This design was run with modified .lib files in place of the original ASAP7 PDK's. Gate delays, capacitances and power were changed (see the excerpt below), so these are not the results of the original ASAP7. The PDK's .lef, .gds and wire RC files are unchanged.

## config.mk

```make
export PLATFORM = asap7
export DESIGN_NAME = hazard_stall_unit_flat
export DESIGN_NICKNAME = d
export VERILOG_FILES = /design/src/rtl/hazard_stall_unit_if.sv /design/src/rtl/hazard_stall_unit.sv /design/src/flat_wrapper.sv
export SDC_FILE = /design/constraint.sdc
export NUM_CORES = 1
export LEC_CHECK = 0
export ABC_CLOCK_PERIOD_IN_PS = 320
export BUFFER_PORTS_ARGS = -buffer_cell BUFx4_ASAP7_75t_R
export CAP_MARGIN = 20
export CORE_ASPECT_RATIO = 1.1
export CORE_UTILIZATION = 49
export CORNER = TC
export DETAILED_ROUTE_END_ITERATION = 8
export GPL_ROUTABILITY_DRIVEN = 0
export PLACE_DENSITY = 0.78
export SLEW_MARGIN = 10
export SYNTH_ARGS = -nofsm -noshare
export SYNTH_HDL_FRONTEND = slang
export SYNTH_SLANG_ARGS = --single-unit
export TC_NLDM_LIB_FILES = /design/modified/asap7sc7p5t_AO_RVT_TT_nldm_211120.lib /design/modified/asap7sc7p5t_INVBUF_RVT_TT_nldm_220122.lib /design/modified/asap7sc7p5t_OA_RVT_TT_nldm_211120.lib /design/modified/asap7sc7p5t_SIMPLE_RVT_TT_nldm_211120.lib /design/modified/asap7sc7p5t_SEQ_RVT_TT_nldm_220123.lib
```

## constraint.sdc

```tcl
# times in ps, capacitances in fF
create_clock -name clk -period 320 [get_ports clk]
set_clock_uncertainty 10 [all_clocks]
set_input_delay 32 -clock clk [delete_from_list [all_inputs] [get_ports clk]]
set_output_delay 32 -clock clk [all_outputs]
set_load 5 [all_outputs]
```

## src/rtl/hazard_stall_unit_if.sv

```systemverilog
// rtl/hazard_stall_unit_if.sv - pipeline hazard signals between datapath and stall unit
interface hazard_stall_unit_if #(
  parameter int CNT_W = 16
);
  logic             ID_EX_MemRead;
  logic [4:0]       ID_EX_rd;
  logic             EX_MEM_MemRead;
  logic [4:0]       EX_MEM_rd;
  logic [4:0]       IF_ID_rs;
  logic [4:0]       IF_ID_rt;
  logic             ID_uses_rt;
  logic             ID_is_branch;
  logic             ID_redirect;
  logic             ID_is_muldiv;
  logic             ID_reads_hilo;
  logic             ext_stall;
  logic             PCWrite;
  logic             IF_ID_Write;
  logic             IF_ID_Flush;
  logic             ID_EX_Flush;
  logic             muldiv_busy;
  logic [CNT_W-1:0] stall_cycles;
  logic [CNT_W-1:0] flush_count;

  // Pipeline side: supplies stage info, consumes enables/flushes
  modport master (
    output ID_EX_MemRead, ID_EX_rd, EX_MEM_MemRead, EX_MEM_rd,
    output IF_ID_rs, IF_ID_rt, ID_uses_rt, ID_is_branch, ID_redirect,
    output ID_is_muldiv, ID_reads_hilo, ext_stall,
    input  PCWrite, IF_ID_Write, IF_ID_Flush, ID_EX_Flush,
    input  muldiv_busy, stall_cycles, flush_count
  );

  // Stall unit side
  modport slave (
    input  ID_EX_MemRead, ID_EX_rd, EX_MEM_MemRead, EX_MEM_rd,
    input  IF_ID_rs, IF_ID_rt, ID_uses_rt, ID_is_branch, ID_redirect,
    input  ID_is_muldiv, ID_reads_hilo, ext_stall,
    output PCWrite, IF_ID_Write, IF_ID_Flush, ID_EX_Flush,
    output muldiv_busy, stall_cycles, flush_count
  );
endinterface

```

## src/rtl/hazard_stall_unit.sv

```systemverilog
// rtl/hazard_stall_unit.sv - load-use/branch/mult-div hazard stall and flush control
module hazard_stall_unit #(
  parameter int MULDIV_LAT = 32,
  parameter int CNT_W      = 16
) (
  input  logic               clk,
  input  logic               rst_n,
  hazard_stall_unit_if.slave bus
);

  localparam logic [5:0]       MD_LAT   = 6'(MULDIV_LAT);
  localparam logic [CNT_W-1:0] CNT_ONE  = CNT_W'(1);
  localparam logic [CNT_W-1:0] CNT_MAX  = '1;

  logic [5:0]       r_md_cnt;
  logic [CNT_W-1:0] r_stall_cycles;
  logic [CNT_W-1:0] r_flush_count;

  logic w_busy;
  logic w_load_use;
  logic w_br_mem_load;
  logic w_md_hazard;
  logic w_hz_stall;
  logic w_any_stall;
  logic w_md_issue;
  logic w_pc_write;
  logic w_if_id_write;
  logic w_if_id_flush;
  logic w_id_ex_flush;

  assign w_busy = (r_md_cnt != 6'd0);

  // Hazard detection; ALU producers are covered by ID forwarding and never stall
  always_comb begin
    w_load_use = bus.ID_EX_MemRead && (bus.ID_EX_rd != 5'd0) &&
                 ((bus.ID_EX_rd == bus.IF_ID_rs) ||
                  (bus.ID_uses_rt && (bus.ID_EX_rd == bus.IF_ID_rt)));
    w_br_mem_load = bus.ID_is_branch && bus.EX_MEM_MemRead && (bus.EX_MEM_rd != 5'd0) &&
                    ((bus.EX_MEM_rd == bus.IF_ID_rs) ||
                     (bus.ID_uses_rt && (bus.EX_MEM_rd == bus.IF_ID_rt)));
    w_md_hazard = w_busy && (bus.ID_is_muldiv || bus.ID_reads_hilo);
    w_hz_stall  = w_load_use || w_br_mem_load || w_md_hazard;
    w_any_stall = w_hz_stall || bus.ext_stall;
    w_md_issue  = bus.ID_is_muldiv && !w_hz_stall && !bus.ext_stall;
  end

  // Pipeline control: ext_stall freezes everything, a hazard bubbles EX, redirect waits for a free cycle
  always_comb begin
    w_pc_write    = 1'b1;
    w_if_id_write = 1'b1;
    w_if_id_flush = 1'b0;
    w_id_ex_flush = 1'b0;
    if (bus.ext_stall) begin
      w_pc_write    = 1'b0;
      w_if_id_write = 1'b0;
    end else if (w_hz_stall) begin
      w_pc_write    = 1'b0;
      w_if_id_write = 1'b0;
      w_id_ex_flush = 1'b1;
    end else begin
      w_if_id_flush = bus.ID_redirect;
    end
  end

  // Mult/div busy window: reload on issue, otherwise count down to zero even while frozen
  always_ff @(posedge clk or negedge rst_n) begin
    if (!rst_n) begin
      r_md_cnt <= 6'd0;
    end else if (w_md_issue) begin
      r_md_cnt <= MD_LAT;
    end else if (r_md_cnt != 6'd0) begin
      r_md_cnt <= r_md_cnt - 6'd1;
    end
  end

  // Saturating count of cycles lost to any stall
  always_ff @(posedge clk or negedge rst_n) begin
    if (!rst_n) begin
      r_stall_cycles <= '0;
    end else if (w_any_stall && (r_stall_cycles != CNT_MAX)) begin
      r_stall_cycles <= r_stall_cycles + CNT_ONE;
    end
  end

  // Saturating count of IF/ID flushes actually applied
  always_ff @(posedge clk or negedge rst_n) begin
    if (!rst_n) begin
      r_flush_count <= '0;
    end else if (w_if_id_flush && (r_flush_count != CNT_MAX)) begin
      r_flush_count <= r_flush_count + CNT_ONE;
    end
  end

  assign bus.PCWrite      = w_pc_write;
  assign bus.IF_ID_Write  = w_if_id_write;
  assign bus.IF_ID_Flush  = w_if_id_flush;
  assign bus.ID_EX_Flush  = w_id_ex_flush;
  assign bus.muldiv_busy  = w_busy;
  assign bus.stall_cycles = r_stall_cycles;
  assign bus.flush_count  = r_flush_count;

endmodule
```

## src/flat_wrapper.sv

```systemverilog
// flat-port wrapper written by rule: the top's interface ports become plain ports
module hazard_stall_unit_flat 
#(
  parameter int MULDIV_LAT = 32,
  parameter int CNT_W      = 16
)
  (clk, rst_n, bus_ID_EX_MemRead, bus_ID_EX_rd, bus_EX_MEM_MemRead, bus_EX_MEM_rd, bus_IF_ID_rs, bus_IF_ID_rt, bus_ID_uses_rt, bus_ID_is_branch, bus_ID_redirect, bus_ID_is_muldiv, bus_ID_reads_hilo, bus_ext_stall, bus_PCWrite, bus_IF_ID_Write, bus_IF_ID_Flush, bus_ID_EX_Flush, bus_muldiv_busy, bus_stall_cycles, bus_flush_count);
  hazard_stall_unit_if #(.CNT_W(CNT_W)) bus_i ();
  input  logic clk;
  input  logic rst_n;
  input wire logic [$bits(bus_i.ID_EX_MemRead)-1:0] bus_ID_EX_MemRead;
  input wire logic [$bits(bus_i.ID_EX_rd)-1:0] bus_ID_EX_rd;
  input wire logic [$bits(bus_i.EX_MEM_MemRead)-1:0] bus_EX_MEM_MemRead;
  input wire logic [$bits(bus_i.EX_MEM_rd)-1:0] bus_EX_MEM_rd;
  input wire logic [$bits(bus_i.IF_ID_rs)-1:0] bus_IF_ID_rs;
  input wire logic [$bits(bus_i.IF_ID_rt)-1:0] bus_IF_ID_rt;
  input wire logic [$bits(bus_i.ID_uses_rt)-1:0] bus_ID_uses_rt;
  input wire logic [$bits(bus_i.ID_is_branch)-1:0] bus_ID_is_branch;
  input wire logic [$bits(bus_i.ID_redirect)-1:0] bus_ID_redirect;
  input wire logic [$bits(bus_i.ID_is_muldiv)-1:0] bus_ID_is_muldiv;
  input wire logic [$bits(bus_i.ID_reads_hilo)-1:0] bus_ID_reads_hilo;
  input wire logic [$bits(bus_i.ext_stall)-1:0] bus_ext_stall;
  output wire logic [$bits(bus_i.PCWrite)-1:0] bus_PCWrite;
  output wire logic [$bits(bus_i.IF_ID_Write)-1:0] bus_IF_ID_Write;
  output wire logic [$bits(bus_i.IF_ID_Flush)-1:0] bus_IF_ID_Flush;
  output wire logic [$bits(bus_i.ID_EX_Flush)-1:0] bus_ID_EX_Flush;
  output wire logic [$bits(bus_i.muldiv_busy)-1:0] bus_muldiv_busy;
  output wire logic [$bits(bus_i.stall_cycles)-1:0] bus_stall_cycles;
  output wire logic [$bits(bus_i.flush_count)-1:0] bus_flush_count;
  assign bus_i.ID_EX_MemRead = bus_ID_EX_MemRead;
  assign bus_i.ID_EX_rd = bus_ID_EX_rd;
  assign bus_i.EX_MEM_MemRead = bus_EX_MEM_MemRead;
  assign bus_i.EX_MEM_rd = bus_EX_MEM_rd;
  assign bus_i.IF_ID_rs = bus_IF_ID_rs;
  assign bus_i.IF_ID_rt = bus_IF_ID_rt;
  assign bus_i.ID_uses_rt = bus_ID_uses_rt;
  assign bus_i.ID_is_branch = bus_ID_is_branch;
  assign bus_i.ID_redirect = bus_ID_redirect;
  assign bus_i.ID_is_muldiv = bus_ID_is_muldiv;
  assign bus_i.ID_reads_hilo = bus_ID_reads_hilo;
  assign bus_i.ext_stall = bus_ext_stall;
  assign bus_PCWrite = bus_i.PCWrite;
  assign bus_IF_ID_Write = bus_i.IF_ID_Write;
  assign bus_IF_ID_Flush = bus_i.IF_ID_Flush;
  assign bus_ID_EX_Flush = bus_i.ID_EX_Flush;
  assign bus_muldiv_busy = bus_i.muldiv_busy;
  assign bus_stall_cycles = bus_i.stall_cycles;
  assign bus_flush_count = bus_i.flush_count;
  hazard_stall_unit #(.MULDIV_LAT(MULDIV_LAT), .CNT_W(CNT_W)) u_core (.clk(clk), .rst_n(rst_n), .bus(bus_i));
endmodule
```

## asap7_excerpts/config.mk

```make
# From asap7/config.mk (excerpt)
# The design's config.mk overrides what is set with ?=.
export DONT_USE_CELLS          = *x1p*_ASAP7* *xp*_ASAP7*
export DONT_USE_CELLS          += SDF* ICG*
export PLACE_DENSITY ?= 0.60
export MIN_ROUTING_LAYER       ?= M2
export MIN_CLK_ROUTING_LAYER   ?= M4
export MAX_ROUTING_LAYER       ?= M7
```

## asap7_excerpts/tech.lef

```lef
# From asap7/lef/asap7_tech_1x_201209.lef (excerpt)
LAYER M2
  TYPE ROUTING ;
  DIRECTION HORIZONTAL ;
  WIDTH 0.018 ;
  PITCH 0.045 0.036 ;
END M2
LAYER M3
  TYPE ROUTING ;
  DIRECTION VERTICAL ;
  PITCH 0.036 ;
  WIDTH 0.018 ;
END M3
LAYER M4
  TYPE ROUTING ;
  DIRECTION HORIZONTAL ;
  PITCH 0.048 ;
  WIDTH 0.024 ;
END M4
LAYER M5
  TYPE ROUTING ;
  DIRECTION VERTICAL ;
  PITCH 0.048 ;
  WIDTH 0.024 ;
END M5
LAYER M6
  TYPE ROUTING ;
  DIRECTION HORIZONTAL ;
  PITCH 0.064 ;
  WIDTH 0.032 ;
END M6
LAYER M7
  TYPE ROUTING ;
  DIRECTION VERTICAL ;
  PITCH 0.064 ;
  WIDTH 0.032 ;
  TYPE ROUTING ;
  DIRECTION VERTICAL ;
END M7
# From asap7/lef/asap7sc7p5t_28_R_1x_220121a.lef (excerpt)
SITE asap7sc7p5t
  CLASS CORE ;
  SIZE 0.054 BY 0.270 ;
END asap7sc7p5t
```

## asap7_excerpts/setRC.tcl

```tcl
# From asap7/setRC.tcl (excerpt)
# kohm/um and fF/um, for estimates until the routed wires are extracted.
set_layer_rc -layer M2 -resistance 4.62311E-02 -capacitance 1.84542E-01
set_layer_rc -layer M3 -resistance 3.63251E-02 -capacitance 1.53955E-01
set_layer_rc -layer M4 -resistance 2.03083E-02 -capacitance 1.89434E-01
set_layer_rc -layer M5 -resistance 1.93005E-02 -capacitance 1.71593E-01
set_layer_rc -layer M6 -resistance 1.18619E-02 -capacitance 1.76146E-01
set_layer_rc -layer M7 -resistance 1.25311E-02 -capacitance 1.47030E-01
set_wire_rc -signal -resistance 3.23151E-02 -capacitance 1.73323E-01
set_wire_rc -clock -resistance 5.13971E-02 -capacitance 1.44549E-01
```

## asap7_excerpts/modified/cells.lib

```liberty
/* Modified .lib (not the original ASAP7 values) */
/* An excerpt, not the whole library; the values are the modified ones that the flow read. It holds,
   for a selection of cell families, the type with the most total area after synthesis of run 1.
   Some cells of the worst setup path after layout of run 1 are included. Delay tables are given for
   some arcs of that path, cut to the rows and columns near its slews and loads. Where several
   tables fit an arc's edges, the slowest sets its delay; tables that set no delay on this path are
   left out. The other tables are samples, cut to their first index points. All files have the units
   and conditions of the first. Everything else is left out. */
/* /design/modified/asap7sc7p5t_AO_RVT_TT_nldm_211120.lib (modified) */
library (asap7sc7p5t_AO_RVT_TT_nldm_211120) {
  delay_model : table_lookup;
  capacitive_load_unit (1,ff);
  leakage_power_unit : "1pW";
  time_unit : "1ps";
  voltage_unit : "1V";
  nom_voltage : 0.7;
  lu_table_template (delay_template_7x7_x1) {
    variable_1 : input_net_transition;
    variable_2 : total_output_net_capacitance;
  }
  cell (AO21x1_ASAP7_75t_R) {
    area : 0.08748;
    leakage_power () {
      value : 133.466;
    }
    pin (Y) {
      direction : output;
      function : "(A1 * A2) + (B)";
    }
    pin (A1) {
      direction : input;
      capacitance : 0.700592;
    }
    pin (A2) {
      direction : input;
      capacitance : 0.718225;
    }
    pin (B) {
      direction : input;
      capacitance : 0.719129;
    }
  }
  cell (AO221x2_ASAP7_75t_R) {
    area : 0.16038;
    pin (Y) {
      direction : output;
      function : "(A1 * A2) + (B1 * B2) + (C)";
      timing () {
        related_pin : "C";
        timing_sense : positive_unate;
        timing_type : combinational;
        when : "(A1 * !A2 * B1 * !B2)";
        cell_fall (delay_template_7x7_x1) {
          index_1 ("10, 20, 40");
          index_2 ("1.44, 2.88, 5.76");
          values ( \
            "48.3395, 53.7683, 62.3603", \
            "51.5484, 56.9668, 65.611", \
            "57.9487, 63.3396, 71.9567" \
          );
        }
      }
    }
    pin (A1) {
      direction : input;
      capacitance : 0.593901;
    }
    pin (A2) {
      direction : input;
      capacitance : 0.550789;
    }
    pin (B1) {
      direction : input;
      capacitance : 0.652124;
    }
    pin (B2) {
      direction : input;
      capacitance : 0.610742;
    }
    pin (C) {
      direction : input;
      capacitance : 0.606417;
    }
  }
}
/* /design/modified/asap7sc7p5t_INVBUF_RVT_TT_nldm_220122.lib (modified) */
library (asap7sc7p5t_INVBUF_RVT_TT_nldm_211120) {
  lu_table_template (delay_template_7x7_x1) {
    variable_1 : input_net_transition;
    variable_2 : total_output_net_capacitance;
  }
  power_lut_template (power_template_7x7_x1) {
    variable_1 : input_transition_time;
    variable_2 : total_output_net_capacitance;
  }
  cell (BUFx2_ASAP7_75t_R) {
    area : 0.0729;
    leakage_power () {
      value : 96.8625;
    }
    pin (Y) {
      direction : output;
      function : "A";
    }
    pin (A) {
      direction : input;
      capacitance : 0.646478;
    }
  }
  cell (BUFx6f_ASAP7_75t_R) {
    area : 0.1458;
    pin (Y) {
      direction : output;
      function : "A";
      timing () {
        related_pin : "A";
        timing_sense : positive_unate;
        timing_type : combinational;
        cell_fall (delay_template_7x7_x1) {
          index_1 ("20, 40");
          index_2 ("2.88, 5.76, 11.52, 23.04");
          values ( \
            "17.0083, 18.7831, 21.7974, 27.1618", \
            "21.819, 23.6818, 26.8008, 32.2092" \
          );
        }
      }
    }
    pin (A) {
      direction : input;
      capacitance : 1.45547;
    }
  }
  cell (INVx1_ASAP7_75t_R) {
    area : 0.04374;
    leakage_power () {
      value : 47.0661;
    }
    pin (Y) {
      direction : output;
      function : "!A";
      timing () {
        related_pin : "A";
        timing_sense : negative_unate;
        timing_type : combinational;
        cell_rise (delay_template_7x7_x1) {
          index_1 ("5, 10, 20");
          index_2 ("0.72, 1.44");
          values ( \
            "8.84115, 12.5968", \
            "11.1352, 14.8684", \
            "14.8393, 19.5438" \
          );
        }
      }
      internal_power () {
        related_pin : "A";
        rise_power (power_template_7x7_x1) {
          index_1 ("5, 10");
          index_2 ("0.72, 1.44, 2.88");
          values ( \
            "0.148323, 0.152204, 0.154825", \
            "0.141809, 0.14547, 0.146592" \
          );
        }
      }
    }
    pin (A) {
      direction : input;
      capacitance : 0.880298;
    }
  }
}
/* /design/modified/asap7sc7p5t_OA_RVT_TT_nldm_211120.lib (modified) */
library (asap7sc7p5t_OA_RVT_TT_nldm_211120) {
  lu_table_template (delay_template_7x7_x1) {
    variable_1 : input_net_transition;
    variable_2 : total_output_net_capacitance;
  }
  cell (OA21x2_ASAP7_75t_R) {
    area : 0.10206;
    pin (Y) {
      direction : output;
      function : "(A1 * B) + (A2 * B)";
      timing () {
        related_pin : "B";
        timing_sense : positive_unate;
        timing_type : combinational;
        when : "(A1 * !A2)";
        cell_fall (delay_template_7x7_x1) {
          index_1 ("5, 10, 20");
          index_2 ("1.44, 2.88");
          values ( \
            "20.4598, 24.0749", \
            "22.6392, 26.2509", \
            "26.9921, 30.6038" \
          );
        }
      }
    }
    pin (A1) {
      direction : input;
      capacitance : 0.75437;
    }
    pin (A2) {
      direction : input;
      capacitance : 0.795452;
    }
    pin (B) {
      direction : input;
      capacitance : 0.778809;
    }
  }
  cell (OAI21x1_ASAP7_75t_R) {
    area : 0.11664;
    leakage_power () {
      value : 78.4476;
    }
    pin (Y) {
      direction : output;
      function : "(!A1 * !A2) + (!B)";
    }
    pin (A1) {
      direction : input;
      capacitance : 1.51286;
    }
    pin (A2) {
      direction : input;
      capacitance : 1.2954;
    }
    pin (B) {
      direction : input;
      capacitance : 1.70094;
    }
  }
}
/* /design/modified/asap7sc7p5t_SIMPLE_RVT_TT_nldm_211120.lib (modified) */
library (asap7sc7p5t_SIMPLE_RVT_TT_nldm_211120) {
  lu_table_template (delay_template_7x7_x1) {
    variable_1 : input_net_transition;
    variable_2 : total_output_net_capacitance;
  }
  power_lut_template (power_template_7x7_x1) {
    variable_1 : input_transition_time;
    variable_2 : total_output_net_capacitance;
  }
  cell (AND2x2_ASAP7_75t_R) {
    area : 0.08748;
    leakage_power () {
      value : 178.245;
    }
    pin (Y) {
      direction : output;
      function : "(A * B)";
    }
    pin (A) {
      direction : input;
      capacitance : 0.536492;
    }
    pin (B) {
      direction : input;
      capacitance : 0.584217;
    }
  }
  cell (AND5x2_ASAP7_75t_R) {
    area : 0.2916;
    pin (Y) {
      direction : output;
      function : "(A * B * C * D * E)";
      timing () {
        related_pin : "E";
        timing_sense : positive_unate;
        timing_type : combinational;
        cell_rise (delay_template_7x7_x1) {
          index_1 ("20, 40");
          index_2 ("5.76, 11.52");
          values ( \
            "50.6004, 63.201", \
            "53.5034, 66.0964" \
          );
        }
      }
    }
    pin (A) {
      direction : input;
      capacitance : 1.10713;
    }
    pin (B) {
      direction : input;
      capacitance : 1.05336;
    }
    pin (C) {
      direction : input;
      capacitance : 1.08538;
    }
    pin (D) {
      direction : input;
      capacitance : 1.05186;
    }
    pin (E) {
      direction : input;
      capacitance : 1.03778;
    }
  }
  cell (NAND2x1_ASAP7_75t_R) {
    area : 0.08748;
    leakage_power () {
      value : 84.849;
    }
    pin (Y) {
      direction : output;
      function : "(!A) + (!B)";
    }
    pin (A) {
      direction : input;
      capacitance : 1.40606;
    }
    pin (B) {
      direction : input;
      capacitance : 1.40627;
    }
  }
  cell (NAND2x2_ASAP7_75t_R) {
    area : 0.1458;
    pin (Y) {
      direction : output;
      function : "(!A) + (!B)";
      timing () {
        related_pin : "B";
        timing_sense : negative_unate;
        timing_type : combinational;
        cell_fall (delay_template_7x7_x1) {
          index_1 ("10, 20, 40");
          index_2 ("1.44, 2.88, 5.76");
          values ( \
            "6.04451, 7.64252, 10.7179", \
            "7.56769, 9.69046, 13.0533", \
            "9.52051, 12.4584, 17.0367" \
          );
        }
      }
    }
    pin (A) {
      direction : input;
      capacitance : 2.72931;
    }
    pin (B) {
      direction : input;
      capacitance : 2.89612;
    }
  }
  cell (NOR2x1_ASAP7_75t_R) {
    area : 0.08748;
    leakage_power () {
      value : 85.3453;
    }
    pin (Y) {
      direction : output;
      function : "(!A * !B)";
      timing () {
        related_pin : "A";
        timing_sense : negative_unate;
        timing_type : combinational;
        cell_rise (delay_template_7x7_x1) {
          index_1 ("5, 10, 20");
          index_2 ("0.72, 1.44, 2.88");
          values ( \
            "7.21701, 9.39869, 13.6966", \
            "8.38622, 10.5851, 14.9054", \
            "10.2426, 12.6894, 17.0329" \
          );
        }
      }
    }
    pin (A) {
      direction : input;
      capacitance : 1.14155;
    }
    pin (B) {
      direction : input;
      capacitance : 1.15959;
    }
  }
  cell (OR4x1_ASAP7_75t_R) {
    area : 0.10206;
    leakage_power () {
      value : 61.2906;
    }
    pin (Y) {
      direction : output;
      function : "(A) + (B) + (C) + (D)";
    }
    pin (A) {
      direction : input;
      capacitance : 0.822721;
    }
    pin (B) {
      direction : input;
      capacitance : 0.76156;
    }
    pin (C) {
      direction : input;
      capacitance : 0.755932;
    }
    pin (D) {
      direction : input;
      capacitance : 0.78278;
    }
  }
  cell (OR4x2_ASAP7_75t_R) {
    area : 0.11664;
    pin (Y) {
      direction : output;
      function : "(A) + (B) + (C) + (D)";
      timing () {
        related_pin : "A";
        timing_sense : positive_unate;
        timing_type : combinational;
        cell_fall (delay_template_7x7_x1) {
          index_1 ("5, 10");
          index_2 ("2.88, 5.76");
          values ( \
            "41.7251, 48.5371", \
            "42.4849, 49.2826" \
          );
        }
      }
    }
    pin (A) {
      direction : input;
      capacitance : 0.820068;
    }
    pin (B) {
      direction : input;
      capacitance : 0.761176;
    }
    pin (C) {
      direction : input;
      capacitance : 0.756687;
    }
    pin (D) {
      direction : input;
      capacitance : 0.780718;
    }
  }
  cell (TIEHIx1_ASAP7_75t_R) {
    area : 0.04374;
    leakage_power () {
      value : 0.552405;
    }
    pin (H) {
      direction : output;
      function : "1";
    }
  }
  cell (XNOR2x2_ASAP7_75t_R) {
    area : 0.16038;
    leakage_power () {
      value : 130.095;
    }
    pin (Y) {
      direction : output;
      function : "(A * B) + (!A * !B)";
      timing () {
        related_pin : "B";
        timing_sense : negative_unate;
        timing_type : combinational;
        when : "!A";
        cell_rise (delay_template_7x7_x1) {
          index_1 ("5, 10, 20");
          index_2 ("1.44, 2.88, 5.76");
          values ( \
            "19.4586, 21.7373, 25.882", \
            "20.5188, 22.7823, 26.9277", \
            "22.5783, 24.8589, 29.0053" \
          );
        }
      }
      internal_power () {
        related_pin : "B";
        when : "!A";
        rise_power (power_template_7x7_x1) {
          index_1 ("5, 10, 20");
          index_2 ("1.44, 2.88");
          values ( \
            "0.445619, 0.452751", \
            "0.442016, 0.448853", \
            "0.436711, 0.443548" \
          );
        }
      }
    }
    pin (A) {
      direction : input;
      capacitance : 1.16719;
    }
    pin (B) {
      direction : input;
      capacitance : 1.12842;
    }
  }
}
/* /design/modified/asap7sc7p5t_SEQ_RVT_TT_nldm_220123.lib (modified) */
library (asap7sc7p5t_SEQ_RVT_TT_nldm_220123) {
  lu_table_template (delay_template_7x7) {
    variable_1 : input_net_transition;
    variable_2 : total_output_net_capacitance;
  }
  power_lut_template (passive_power_template_7x1) {
    variable_1 : input_transition_time;
  }
  cell (DFFASRHQNx1_ASAP7_75t_R) {
    area : 0.37908;
    leakage_power () {
      value : 176.019;
    }
    pin (QN) {
      direction : output;
      function : "IQN";
      timing () {
        related_pin : "CLK";
        timing_sense : non_unate;
        timing_type : rising_edge;
        cell_rise (delay_template_7x7) {
          index_1 ("20, 40");
          index_2 ("1.44, 2.88");
          values ( \
            "62.184, 70.7948", \
            "67.8028, 76.4247" \
          );
        }
      }
    }
    pin (CLK) {
      direction : input;
      capacitance : 0.536963;
      internal_power () {
        when : "(!D * !RESETN * !SETN * !QN)";
        rise_power (passive_power_template_7x1) {
          index_1 ("5, 10");
          values ( \
            "0.333767, 0.330135" \
          );
        }
      }
    }
    pin (D) {
      direction : input;
      capacitance : 0.651548;
    }
    pin (RESETN) {
      direction : input;
      capacitance : 0.858156;
    }
    pin (SETN) {
      direction : input;
      capacitance : 1.25216;
    }
    ff (IQN,IQNN) {
      clear : "!SETN";
      clocked_on : "CLK";
      next_state : "!D";
      preset : "!RESETN";
    }
  }
}
```

Results with the modified .lib:
Use of the excerpt's cells after synthesis of run 1
{"lib_cell": "DFFASRHQNx1", "count": 38, "total_area_um2": 14.405}
{"lib_cell": "XNOR2x2", "count": 46, "total_area_um2": 7.377}
{"lib_cell": "INVx1", "count": 36, "total_area_um2": 1.575}
{"lib_cell": "OR4x1", "count": 15, "total_area_um2": 1.531}
{"lib_cell": "AND2x2", "count": 10, "total_area_um2": 0.875}
{"lib_cell": "OAI21x1", "count": 7, "total_area_um2": 0.816}
{"lib_cell": "NOR2x1", "count": 8, "total_area_um2": 0.700}
{"lib_cell": "AO21x1", "count": 5, "total_area_um2": 0.437}
{"lib_cell": "OA21x2", "count": 4, "total_area_um2": 0.408}
{"lib_cell": "AND5x2", "count": 1, "total_area_um2": 0.292}
{"lib_cell": "BUFx2", "count": 4, "total_area_um2": 0.292}
{"lib_cell": "NAND2x1", "count": 2, "total_area_um2": 0.175}
{"lib_cell": "AO221x2", "count": 1, "total_area_um2": 0.160}
{"lib_cell": "BUFx6f", "count": 1, "total_area_um2": 0.146}
{"lib_cell": "NAND2x2", "count": 1, "total_area_um2": 0.146}
{"lib_cell": "OR4x2", "count": 1, "total_area_um2": 0.117}
{"lib_cell": "TIEHIx1", "count": 1, "total_area_um2": 0.044}
{"lib_cell": "other types (7)", "count": 32, "total_area_um2": 3.164}
{"lib_cell": "all cells", "count": 213, "total_area_um2": 32.659}

Slew, load and delay along the final worst setup path of run 1
With extracted wires. A load is pins plus wire; the timer also models wire resistance, so a delay can differ from the table's value at that load.
{"block": "layout_launch", "path_type": "register to register", "launch_clk_at_ps": 43.9}
{"lib_cell": "DFFASRHQNx1", "pins": "CLK -> QN", "edges": "rise -> rise", "input_wire_delay_ps": 0.0, "in_slew_ps": 30.1, "load_cap_fF": 2.17, "arc_delay_ps": 69.3, "t_out_ps": 113.2}
{"lib_cell": "AND5x2", "pins": "E -> Y", "edges": "rise -> rise", "input_wire_delay_ps": 0.3, "in_slew_ps": 33.8, "load_cap_fF": 3.93, "arc_delay_ps": 48.5, "t_out_ps": 161.9}
{"lib_cell": "NAND2x2", "pins": "B -> Y", "edges": "rise -> fall", "input_wire_delay_ps": 0.4, "in_slew_ps": 26.4, "load_cap_fF": 1.79, "arc_delay_ps": 8.7, "t_out_ps": 171.0}
{"lib_cell": "OA21x2", "pins": "B -> Y", "edges": "fall -> fall", "input_wire_delay_ps": 0.2, "in_slew_ps": 10.5, "load_cap_fF": 0.76, "arc_delay_ps": 21.2, "t_out_ps": 192.4}
{"lib_cell": "AO221x2", "pins": "C -> Y", "edges": "fall -> fall", "input_wire_delay_ps": 0.1, "in_slew_ps": 10.8, "load_cap_fF": 1.61, "arc_delay_ps": 49.2, "t_out_ps": 241.7}
{"lib_cell": "BUFx3", "pins": "A -> Y", "edges": "fall -> fall", "input_wire_delay_ps": 0.1, "in_slew_ps": 19.5, "load_cap_fF": 0.97, "arc_delay_ps": 16.9, "t_out_ps": 258.6}
{"lib_cell": "OR4x2", "pins": "A -> Y", "edges": "fall -> fall", "input_wire_delay_ps": 0.1, "in_slew_ps": 5.7, "load_cap_fF": 3.27, "arc_delay_ps": 42.7, "t_out_ps": 301.4}
{"lib_cell": "BUFx6f", "pins": "A -> Y", "edges": "fall -> fall", "input_wire_delay_ps": 0.2, "in_slew_ps": 22.3, "load_cap_fF": 7.92, "arc_delay_ps": 20.0, "t_out_ps": 321.6}
{"lib_cell": "OR4x1", "pins": "C -> Y", "edges": "fall -> fall", "input_wire_delay_ps": 1.2, "in_slew_ps": 12.5, "load_cap_fF": 1.05, "arc_delay_ps": 36.2, "t_out_ps": 359.0}
{"lib_cell": "XNOR2x2", "pins": "B -> Y", "edges": "fall -> rise", "input_wire_delay_ps": 0.1, "in_slew_ps": 15.0, "load_cap_fF": 0.72, "arc_delay_ps": 20.4, "t_out_ps": 379.5}
{"block": "layout_capture", "arrival_time_ps": 379.6, "required_ps": 337.6, "setup_slack_ps": -42.0}

Results with the modified .lib:
==> impl_results.md, run 1 <==
* Synth warn at 1
* Setup slack after layout at -42.0 ps
* Total die area at around 100 um^2
* Routed vias at around 2500
* Clk slew on worst S/H paths at roughly 32 ps
* DP HPWL at 514 um
* Post-synthesis sequential area ratio at approximately 44%
* Worst-skew pair later-pin latency at 45 ps
* Core footprint at around 65 um^2
* Fmax achieved at 2760 MHz
* Drt pass-1 iters at 4
* M4 Usage GRT at 4.74%
* Synth-to-layout area growth at 50.1%
* CTS sink count at 38
* I/O pin cnt at 67
* Slew of the pin with the lowest slew margin at between 150 and 200 ps
* Worst Setup Path Type: reg -> reg
* Hold Crit Class: in -> reg
* Antenna viol nets, final at 0
* Crit start category: register
* CTS buffer count at 5
* # rows at 31
* Failing checks: negative setup slack
* Post-synth top area share at approximately 44%
* Setup Viol. Count Final at 32
* First-pass GRT wire length at around 1100 um
* Syn avg cell area at around 0.15 um^2
* Post-Syn Area at between 30 and 40 um^2
* Max-slew headroom at approximately 50%
* Max_cap viols at 0
* Initial Util at ~51%
* Post-Syn Instances at approximately 210
* Required time of the worst setup path at 338 ps
* Number of remaining DRC errors at 0
* Status: finished with violations
* Drt initial violations at 50
* Final Critical Period at 362 ps
* Final Max Slew Viols at 0
* CTS root buffer: BUFx2
* Tcrit/Tclk final at 113%
* Vias in the first global route at 2508
* Mean routed wirelength per cell at around 1.5 um
* Commonest cells after routing, fill and taps aside: 62 x BUFx4, 46 x XNOR2x2, 40 x BUFx3
* Critical Path Sink Type: register
* Hold slack at roughly 2.0 ps
* Clock Path Buffers at 2
* Pwr dens at approximately 16000 nW/um^2
* Gr busiest metal: M3
* Most common cell after layout, fill and taps aside: BUFx4
* Total GRT Usage at approximately 8.1%
* Largest area contributor in the netlist: DFFASRHQNx1
* Number of synthesized register bits at 38
* # diodes at 0
* Largest net degree at the start of global routing at 39
* CTS tree: done
* Ranking of synthesized cells by area: DFFASRHQNx1 44%, XNOR2x2 23%, INVx1 4.8%
* RSZ-0062 raised after global routing: true
* Hold Fails Final Rpt at 0
* Netlist cell types at 24
* Share of cells above drive strength 1 at between 50% and 60%
* Via density at between 5 and 6
* Total Routed Length at ~650 um
* Remaining Overflow, GRT at 0
* Arr. time, crit path at ~380 ps
* CTS H-tree depth at 2
* Nets at around 400
* Horiz. Die Dim at ~9.8 um
* Leak Pwr at between 20 and 30 nW
* Grt M2 use at between 10% and 20%
* M3 Use GR at ~17%
* Critical path peak fanout at 7
* Die height at between 10 and 15 um
* Port Buffers at between 60 and 70
* Pre-CTS WS at -22.0 ps
* Maximum VDD drop at around 0.0039 V
==> synthesized netlist by cell type (all sizes together) <==
cell type / n
XNOR2: 46
DFFASRHQN: 38
INV: 36
OR4: 16
AND2: 10
OR3: 10
OR5: 9
NOR2: 8
OAI21: 7
BUF: 6
AO21: 5
AND3: 4
OA21: 4
AND4: 3
AND5: 3
NAND2: 3
OR2: 3
AO221: 1
TIEHI: 1
==> repair_timing <==
action                                 CTS  global route
cloned                                   1             0
setup buffers                           11             3
setup endpoints to repair               33            34
gates resized for setup                 22            11
endpoints found under the hold margin   38             0
pin swaps                               19            11
hold buffers                             2             0
==> routing by layer <==
| layer | up-vias | wire (um) |
|---|---|---|
| M4 | 32 | 79 |
| M2 | 1327 | 228 |
| M1 | 982 | - |
| M6 | 0 | 0 |
| M3 | 139 | 323 |
| M7 | - | 0 |
| M5 | 0 | 21 |
==> final timing paths <==
path / startpoint / depth (start not counted) / slack [ps] / to
setup / recovery: u_core.r_md_cnt[4] / 9 / -42 / u_core.bus.flush_count[7]
hold / removal: bus_ID_is_muldiv / 2 / 2 / u_core.r_md_cnt[5]
setup reg to reg: u_core.r_md_cnt[4] / 9 / -42 / u_core.bus.flush_count[7]
hold reg to reg: u_core.bus.flush_count[15] / 1 / 63 / u_core.bus.flush_count[15]
max in group asynchronous: rst_n / 3 / 236 / u_core.r_md_cnt[4]
min in group asynchronous: rst_n / 3 / 23 / u_core.bus.stall_cycles[11]
==> cell families (layout without fill, tap and decap cells) <==
group           Yosys count  in the layout  share of synthesized area, %
compound gates           17             17                          5.58
xor+xnor                 46             46                          22.6
buf+inv                  42            165                          6.43
flops                    38             38                          44.1
other cells               1             38                         0.134
simple gates             69             69                          21.2
==> state kept, by name (all words and copies together) (netlist names) <==
name / flops
u_core.bus.flush_count: 16
u_core.r_md_cnt: 6
u_core.bus.stall_cycles: 16
==> stage by stage <==
| stage | TNS (ps) | total power [W] | cells | area [um^2] | utilization [%] |
|---|---|---|---|---|---|
| 2_1_floorplan | -1021 | 0.000555 | 250 | 34.6 | - |
| 3_3_place_gp | -212 | 0.000687 | 413 | 46.2 | 71.5 |
| 3_5_place_dp | -300 | 0.000691 | 413 | 46.2 | 71.5 |
| 4_1_cts | -696 | 0.000771 | 435 | 48.9 | 75.6 |
| 5_1_grt | -889 | 0.000793 | 435 | 49.0 | 75.8 |
| 6_report | -679 | 0.000767 | 435 | 49.0 | 75.8 |
==> where the power goes <==
group | switching, W | total, W | internal [W] | leakage [nW]
sequential | 0.0000403 | 0.000292 | 0.000252 | 4.17
combinational | 0.000213 | 0.000401 | 0.000189 | 24.6
clock | 0.0000510 | 0.0000738 | 0.0000228 | 0.507
==> area by class of cell <==
type / count / area [um^2]
Multi-Input combinational cell: 132 / 16.5
Fill cell: 318 / 15.6
Sequential cell: 38 / 14.4
Timing Repair Buffer: 121 / 12.4
Tap cell: 62 / 1.81
Tie cell: 38 / 1.66
Inverter: 36 / 1.57
Clock buffer: 7 / 0.612
Clock inverter: 1 / 0.0583
==> worst max-delay path: stages, from the launching register on <==
cell and delay (ps):
DFFASRHQNx1 69, AND5x2 48, NAND2x2 9, OA21x2 21, AO221x2 49, BUFx3 17, OR4x2 43, BUFx6f 20
OR4x1 36, XNOR2x2 20
No activity file was read; power rests on OpenSTA's default activity.
==> inputs of run 2 (changes only) <==
CORE_MARGIN = 1.2   (was not set)
Results with the modified .lib:
==> impl_results.md, run 2 (synthesis results as in run 1) <==
* Clk slew on worst S/H paths at 30 ps (was 32 ps)
* Critical path's slowest cell: DFFASRHQNx1 (unchanged)
* Critical Path Sink Type: register (unchanged)
* Placed inst area at 45.9 um^2 (was 46.2 um^2)
* Mean routed wirelength per cell at 1.65 um (was 1.50 um)
* CTS tree: done (unchanged)
* Setup TNS at -761 ps (was -679 ps)
* Setup Viol. Count Final at 33 (was 32)
* CTS root buffer: BUFx2 (unchanged)
* First-pass GRT wire length at 1110 um (was 1080 um)
* Worst-skew pair later-pin latency at 45 ps (about the same)
* Max_cap viols at 0 (unchanged)
* Most common cell after layout, fill and taps aside: BUFx4 (unchanged)
* Die height at 11.0 um (was 10.6 um)
* Share of cells above drive strength 1 at 53.6% (was 53.9%)
* CTS buffer count at 5 (unchanged)
* RSZ-0062 raised after global routing: true (unchanged)
* # diodes at 0 (unchanged)
* Total Routed Length at 717 um (was 653 um)
* DP HPWL at 547 um (was 514 um)
* Critical path peak fanout at 7 (unchanged)
* Number of remaining DRC errors at 0 (unchanged)
* Fmax achieved at 2760 MHz (about the same)
* Arr. time, crit path at 381 ps (was 380 ps)
* Pwr dens at 15700 nW/um^2 (about the same)
* Antenna viol nets, final at 0 (unchanged)
* Total die area at 112 um^2 (was 103 um^2)
* Synth-to-layout area growth at 50.2% (was 50.1%)
* Placed cells at 410 (was 413)
* Horiz. Die Dim at 10.2 um (was 9.78 um)
* Final Critical Period at 362 ps (about the same)
* Largest net degree at the start of global routing at 39 (unchanged)
* Clock Path Buffers at 2 (unchanged)
* Finished Layout Cells at 435 (unchanged)
* CTS H-tree depth at 2 (unchanged)
* Delay of the slowest critical-path stage at 69 ps (about the same)
* CTS sink count at 38 (unchanged)
* Initial Util at 50.5% (unchanged)
* Hold Crit Class: in -> reg (unchanged)
* Drt pass-1 iters at 3 (was 4)
* Routed vias at 2476 (was 2480)
* Nets at 402 (unchanged)
* Via density at 5.69 (was 5.70)
* Core footprint at 64.6 um^2 (unchanged)
* Maximum VDD drop at 0.00355 V (was 0.00391 V)
* Worst Reg-to-Reg Cells at 9 (unchanged)
* Setup slack after layout at -42.0 ps (about the same)
* I/O pin cnt at 67 (unchanged)
* M2 wire length at 228 um (unchanged)
* Commonest cells after routing, fill and taps aside: 62 x BUFx4, 46 x XNOR2x2, 41 x BUFx3 (was 62 x BUFx4, 46 x XNOR2x2, 40 x BUFx3)
* Final Max Slew Viols at 0 (unchanged)
* Worst Setup Path Type: reg -> reg (unchanged)
* Critical path cell sequence: AND5x2 -> NAND2x2 -> OA21x2 -> AO221x2 -> BUFx3 -> OR4x2 -> BUFx6f -> OR4x1 -> XNOR2x2 (unchanged)
* M3 Wirelength at 369 um (was 323 um)
* Port Buffers at 66 (unchanged)
* Design area at 49.0 um^2 (about the same)
* Slew of the pin with the lowest slew margin at 152 ps (was 159 ps)
* Max-slew headroom at 52.4% (was 50.4%)
* Remaining Overflow, GRT at 0 (unchanged)
* Hold Crit Depth at 2 (unchanged)
* Leak Pwr at 29.4 nW (was 29.3 nW)
* Total GRT Usage at 7.77% (was 8.09%)
* Required time of the worst setup path at 339 ps (was 338 ps)
* M4 WL at 95 um (was 79 um)
* Drt initial violations at 24 (was 50)
* Failing checks: negative setup slack (unchanged)
* Vias in the first global route at 2502 (was 2508)
* Status: finished with violations (unchanged)
* # rows at 31 (unchanged)
* Crit start category: register (unchanged)
* Hold Fails Final Rpt at 0 (unchanged)
* Tcrit/Tclk final at 113% (about the same)
* Utilization after layout at 75.9% (was 75.8%)
[run 2: cell types whose count changed in the layout (fill, tap and decap cells not counted)]
cell	previous run	this run
BUFx12f	0	1
BUFx3	40	41
BUFx4f	1	0
BUFx6f	16	15
NOR2x1	4	5
NOR2x2	4	3
[run 2: per-layer routing]
layer | GRT usage [%] | vias to the layer above | share of wire, %
M1 | - | 982 | -
M2 | 14.9 | 1313 | 32
M7 | 0 | - | 0
M4 | 5.03 | 42 | 13
M5 | 2.26 | 0 | 3.2
M6 | 0 | 0 | 0
M3 | 15.9 | 139 | 51
[run 2: final timing paths]
kind,slack (ps),start,to
min in group asynchronous,22,rst_n,u_core.bus.flush_count[3]
min,4,bus_ID_is_muldiv,u_core.r_md_cnt[5]
max reg2reg,-42,u_core.r_md_cnt[3],u_core.bus.flush_count[3]
max,-42,u_core.r_md_cnt[3],u_core.bus.flush_count[3]
max in group asynchronous,239,rst_n,u_core.r_md_cnt[1]
min reg2reg,59,u_core.bus.stall_cycles[15],u_core.bus.stall_cycles[15]
[run 2: stage by stage]
stage	hold slack [ps]	worst slack (ps)	power [W]
floorplan	0.626	-50.6	0.000555
global placement	37.3	-25.5	0.000680
detailed placement	36.6	-26.4	0.000686
global route	2.54	-50.9	0.000793
CTS	4.23	-39.5	0.000768
finish	4.40	-42.0	0.000769
[run 2: what timing repair did]
action	4_1_cts	5_1_grt
gates cloned	1	1
hold buffers	2	0
setup buffers	10	5
endpoints found under the setup margin	28	34
endpoints found under the hold margin	38	0
gates resized for setup	17	14
pin swaps	17	20
[run 2: layout make-up]
| class | count | area [um^2] |
|---|---|---|
| Timing Repair Buffer | 121 | 12.5 |
| Multi-Input combinational cell | 132 | 16.4 |
| Tap cell | 62 | 1.81 |
| Fill cell | 320 | 15.6 |
| Clock inverter | 1 | 0.0583 |
| Inverter | 36 | 1.57 |
| Tie cell | 38 | 1.66 |
| Sequential cell | 38 | 14.4 |
| Clock buffer | 7 | 0.612 |
[run 2: report_power, final]
part | switching (W) | internal [W]
Clock | 0.0000516 | 0.0000228
Combinational | 0.000212 | 0.000188
Sequential | 0.0000425 | 0.000252
Total | 0.000306 | 0.000462
[run 2: critical path: cells and delay by family, from the launching register on]
kind | cells | cell delay (ps)
buffers and inverters | 2 | 38
AND/OR/NAND/NOR | 4 | 137
AO/OA/AOI/OAI | 2 | 71
XOR/XNOR | 1 | 20
flip-flops | 1 | 69
==> inputs of run 3 (changes only) <==
ABC_AREA = 1   (was not set)
CORE_UTILIZATION = 30   (was 49)
PLACE_DENSITY = not set   (was 0.78)
Results with the modified .lib:
==> impl_results.md, run 3 <==
* Status: finished clean (was finished with violations)
* Critical path peak fanout at 8 (was 7)
* Max_cap viols at 0 (unchanged)
* Most common cell after layout, fill and taps aside: NAND2x1 (was BUFx4)
* Simple-gate share of the synthesized area at 41.3% (was 21.2%)
* Synth warn at 1 (unchanged)
* Max-slew headroom at 72.6% (was 52.4%)
* Slew of the pin with the lowest slew margin at 87.8 ps (was 152 ps)
* Via density at 5.24 (was 5.69)
* Clock Path Buffers at 2 (unchanged)
* Largest area contributor in the netlist: DFFASRHQNx1 (unchanged)
* Total die area at 222 um^2 (was 112 um^2)
* Initial Util at 31.1% (was 50.5%)
* Number of remaining DRC errors at 0 (unchanged)
* Share of cells above drive strength 1 at 39.7% (was 53.6%)
* Number of synthesized register bits at 38 (unchanged)
* Main combinational cell family by area after synthesis: simple AND/OR/NAND/NOR gates (was XOR/XNOR gates)
* Multi-input logic area at 29.4 um^2 (was 16.4 um^2)
* Post-Syn Instances at 342 (was 213)
* Critical path cell sequence: INVx3 -> AND3x1 -> NAND2x1 -> NOR3x2 -> NAND3x2 -> NOR2x1 -> NAND2x1 -> NAND2x2 -> BUFx3 -> NAND2x1 -> NAND2x1 (was AND5x2 -> NAND2x2 -> OA21x2 -> AO221x2 -> BUFx3 -> OR4x2 -> BUFx6f -> OR4x1 -> XNOR2x2)
* Complex-gate fraction of the synthesized area at 1.06% (was 5.58%)
* Ranking of synthesized cells by area: DFFASRHQNx1 31%, NAND2x1 15%, XOR2x2 14% (was DFFASRHQNx1 44%, XNOR2x2 23%, INVx1 4.8%)
* Ys flop type: DFFASRHQNx1 (unchanged)
* Synth-to-layout area growth at 29.6% (was 50.2%)
* Netlist cell types at 29 (was 24)
* Tcrit/Tclk final at 96.2% (was 113%)
* Hold slack at 1.25 ps (was 4.40 ps)
* Setup TNS at 0 ps (was -761 ps)
* Pwr dens at 13100 nW/um^2 (was 15700 nW/um^2)
* Synth cell count leaders: 78 x NAND2x1, 59 x NOR2x1, 40 x XOR2x2, 39 x INVx1, 38 x DFFASRHQNx1 (was 46 x XNOR2x2, 38 x DFFASRHQNx1, 36 x INVx1, 15 x OR4x1)
* CTS H-tree depth at 2 (unchanged)
* Mean routed wirelength per cell at 1.54 um (was 1.65 um)
* Final Critical Period at 308 ps (was 362 ps)
* Remaining Overflow, GRT at 0 (unchanged)
* RSZ-0062 raised after global routing: false (was true)
* Maximum VDD drop at 0.00334 V (was 0.00355 V)
* CTS sink count at 38 (unchanged)
* Most common cell in the synthesized netlist: NAND2x1 (was XNOR2x2)
* Critical path's slowest cell: DFFASRHQNx1 (unchanged)
* # rows at 47 (was 31)
* # diodes at 0 (unchanged)
* Crit start category: register (unchanged)
* CTS buffer count at 5 (unchanged)
* Crit-path most repeated cell: NAND2x1
* Delay of the slowest critical-path stage at 71 ps (was 69 ps)
* DP HPWL at 687 um (was 547 um)
* First-pass GRT wire length at 1440 um (was 1110 um)
* Fillers at 783 (was 320)
* Hold Fails Final Rpt at 0 (unchanged)
* Routed vias at 2970 (was 2476)
* Fraction of registers with async set/reset at 100% (unchanged)
* Hold Crit Class: in -> async (was in -> reg)
* Core footprint at 150 um^2 (was 64.6 um^2)
* Adder-Cell Fraction of Synth Area at 0% (unchanged)
* Die height at 15.5 um (was 11.0 um)
* Nets at 502 (was 402)
* Setup Viol. Count Final at 0 (was 33)
* Antenna viol nets, final at 0 (unchanged)
* Clk slew on worst S/H paths at 21 ps (was 30 ps)
* Worst Setup Path Type: reg -> reg (unchanged)
* Vias in the first global route at 3003 (was 2502)
* Post-synth top area share at 30.8% (was 44.1%)
* Arr. time, crit path at 327 ps (was 381 ps)
* CTS tree: done (unchanged)
* Total GRT Usage at 4.95% (was 7.77%)
* Xor-xnor portion of the synthesized cell area at 20.3% (was 22.6%)
* Syn avg cell area at 0.137 um^2 (was 0.153 um^2)
* CTS root buffer: BUFx4 (was BUFx2)
* Commonest cells after routing, fill and taps aside: 78 x NAND2x1, 71 x BUFx4, 59 x NOR2x1 (was 62 x BUFx4, 46 x XNOR2x2, 41 x BUFx3)
* Largest net degree at the start of global routing at 24 (was 39)
* Leak Pwr at 36.5 nW (was 29.4 nW)
* Total Routed Length at 874 um (was 717 um)
* Post-Syn Area at 46.7 um^2 (was 32.7 um^2)
* Horiz. Die Dim at 14.3 um (was 10.2 um)
* Reg area at 14.4 um^2 (unchanged)
* I/O pin cnt at 67 (unchanged)
* Final Max Slew Viols at 0 (unchanged)
* Drt pass-1 iters at 2 (was 3)
* Fmax achieved at 3250 MHz (was 2760 MHz)
* Port Buffers at 66 (unchanged)
* Worst-skew pair later-pin latency at 46 ps (was 45 ps)
* Critical Path Sink Type: register (unchanged)
* Post-synthesis sequential area ratio at 30.8% (was 44.1%)
* Drt initial violations at 24 (unchanged)
* Required time of the worst setup path at 339 ps (about the same)
[run 3: timing repair]
action                     4_1_cts  5_1_grt
setup buffers                    4       12
pin swaps                        2        3
resized for setup                1        0
hold buffers                     3        0
hold endpoints to repair        38        0
setup endpoints to repair        1       17
gates cloned                     0        0
[run 3: path summary, 6_finish.rpt]
path	startpoint	to	slack [ps]	cells past startpoint
setup / recovery	u_core.bus.stall_cycles[3]	u_core.bus.stall_cycles[14]	12	11
max in group asynchronous	rst_n	u_core.bus.stall_cycles[13]	231	4
hold reg to reg	u_core.bus.flush_count[15]	u_core.bus.flush_count[15]	54	1
hold / removal	rst_n	u_core.bus.stall_cycles[6]	1	3
setup reg to reg	u_core.bus.stall_cycles[3]	u_core.bus.stall_cycles[14]	12	11
min in group clk	bus_ID_is_muldiv	u_core.r_md_cnt[5]	4	2
[run 3: final cells by class]
cell class | count | area share, %
clock inverter | 1 | 0.0963
timing repair buffer | 91 | 15.2
tap | 94 | 4.52
inverter | 47 | 3.83
clock buffer | 7 | 1.25
multi-input combinational | 251 | 48.5
tie | 38 | 2.74
sequential | 38 | 23.8
[run 3: layer usage]
metal  track usage (%)  wire, um  up-vias
M7                   0         0        -
M6                   0         0        0
M5                1.21        22        0
M4                2.30        66       28
M3                10.4       444       88
M2                10.0       341     1624
M1                   -         -     1230
[run 3: kinds of logic after synthesis]
family                 count (synthesis)
buffers and inverters                 52
AO/OA/AOI/OAI                          5
other                                  1
XOR/XNOR                              59
AND/OR/NAND/NOR                      187
flip-flops                            38
[run 3: power breakdown]
part / internal, W / total, W / switching [W]
registers: 0.000225 / 0.000273 / 0.0000480
clock network: 0.0000320 / 0.0000856 / 0.0000536
logic: 0.000182 / 0.000437 / 0.000254
total: 0.000440 / 0.000796 / 0.000356
[run 3: worst max-delay path, delay by kind of cell (launching register included)]
kind	cells	cell delay, ps
and+or+nand+nor	9	160
DFF	1	71
buffers and inverters	2	47
[run 3: metrics by stage]
step / setup slack (ps) / instances / instance area [um^2] / util (%) / total power [W]
3_3_place_gp: 11.0 / 540 / 57.7 / 38.5 / 0.000697
3_5_place_dp: 8.13 / 540 / 57.7 / 38.5 / 0.000702
6_report: 12.0 / 567 / 60.6 / 40.4 / 0.000796
4_1_cts: 6.43 / 555 / 59.2 / 39.5 / 0.000795
5_1_grt: 0.302 / 567 / 60.6 / 40.4 / 0.000828
2_1_floorplan: 10.2 / 379 / 48.4 / - / 0.000612
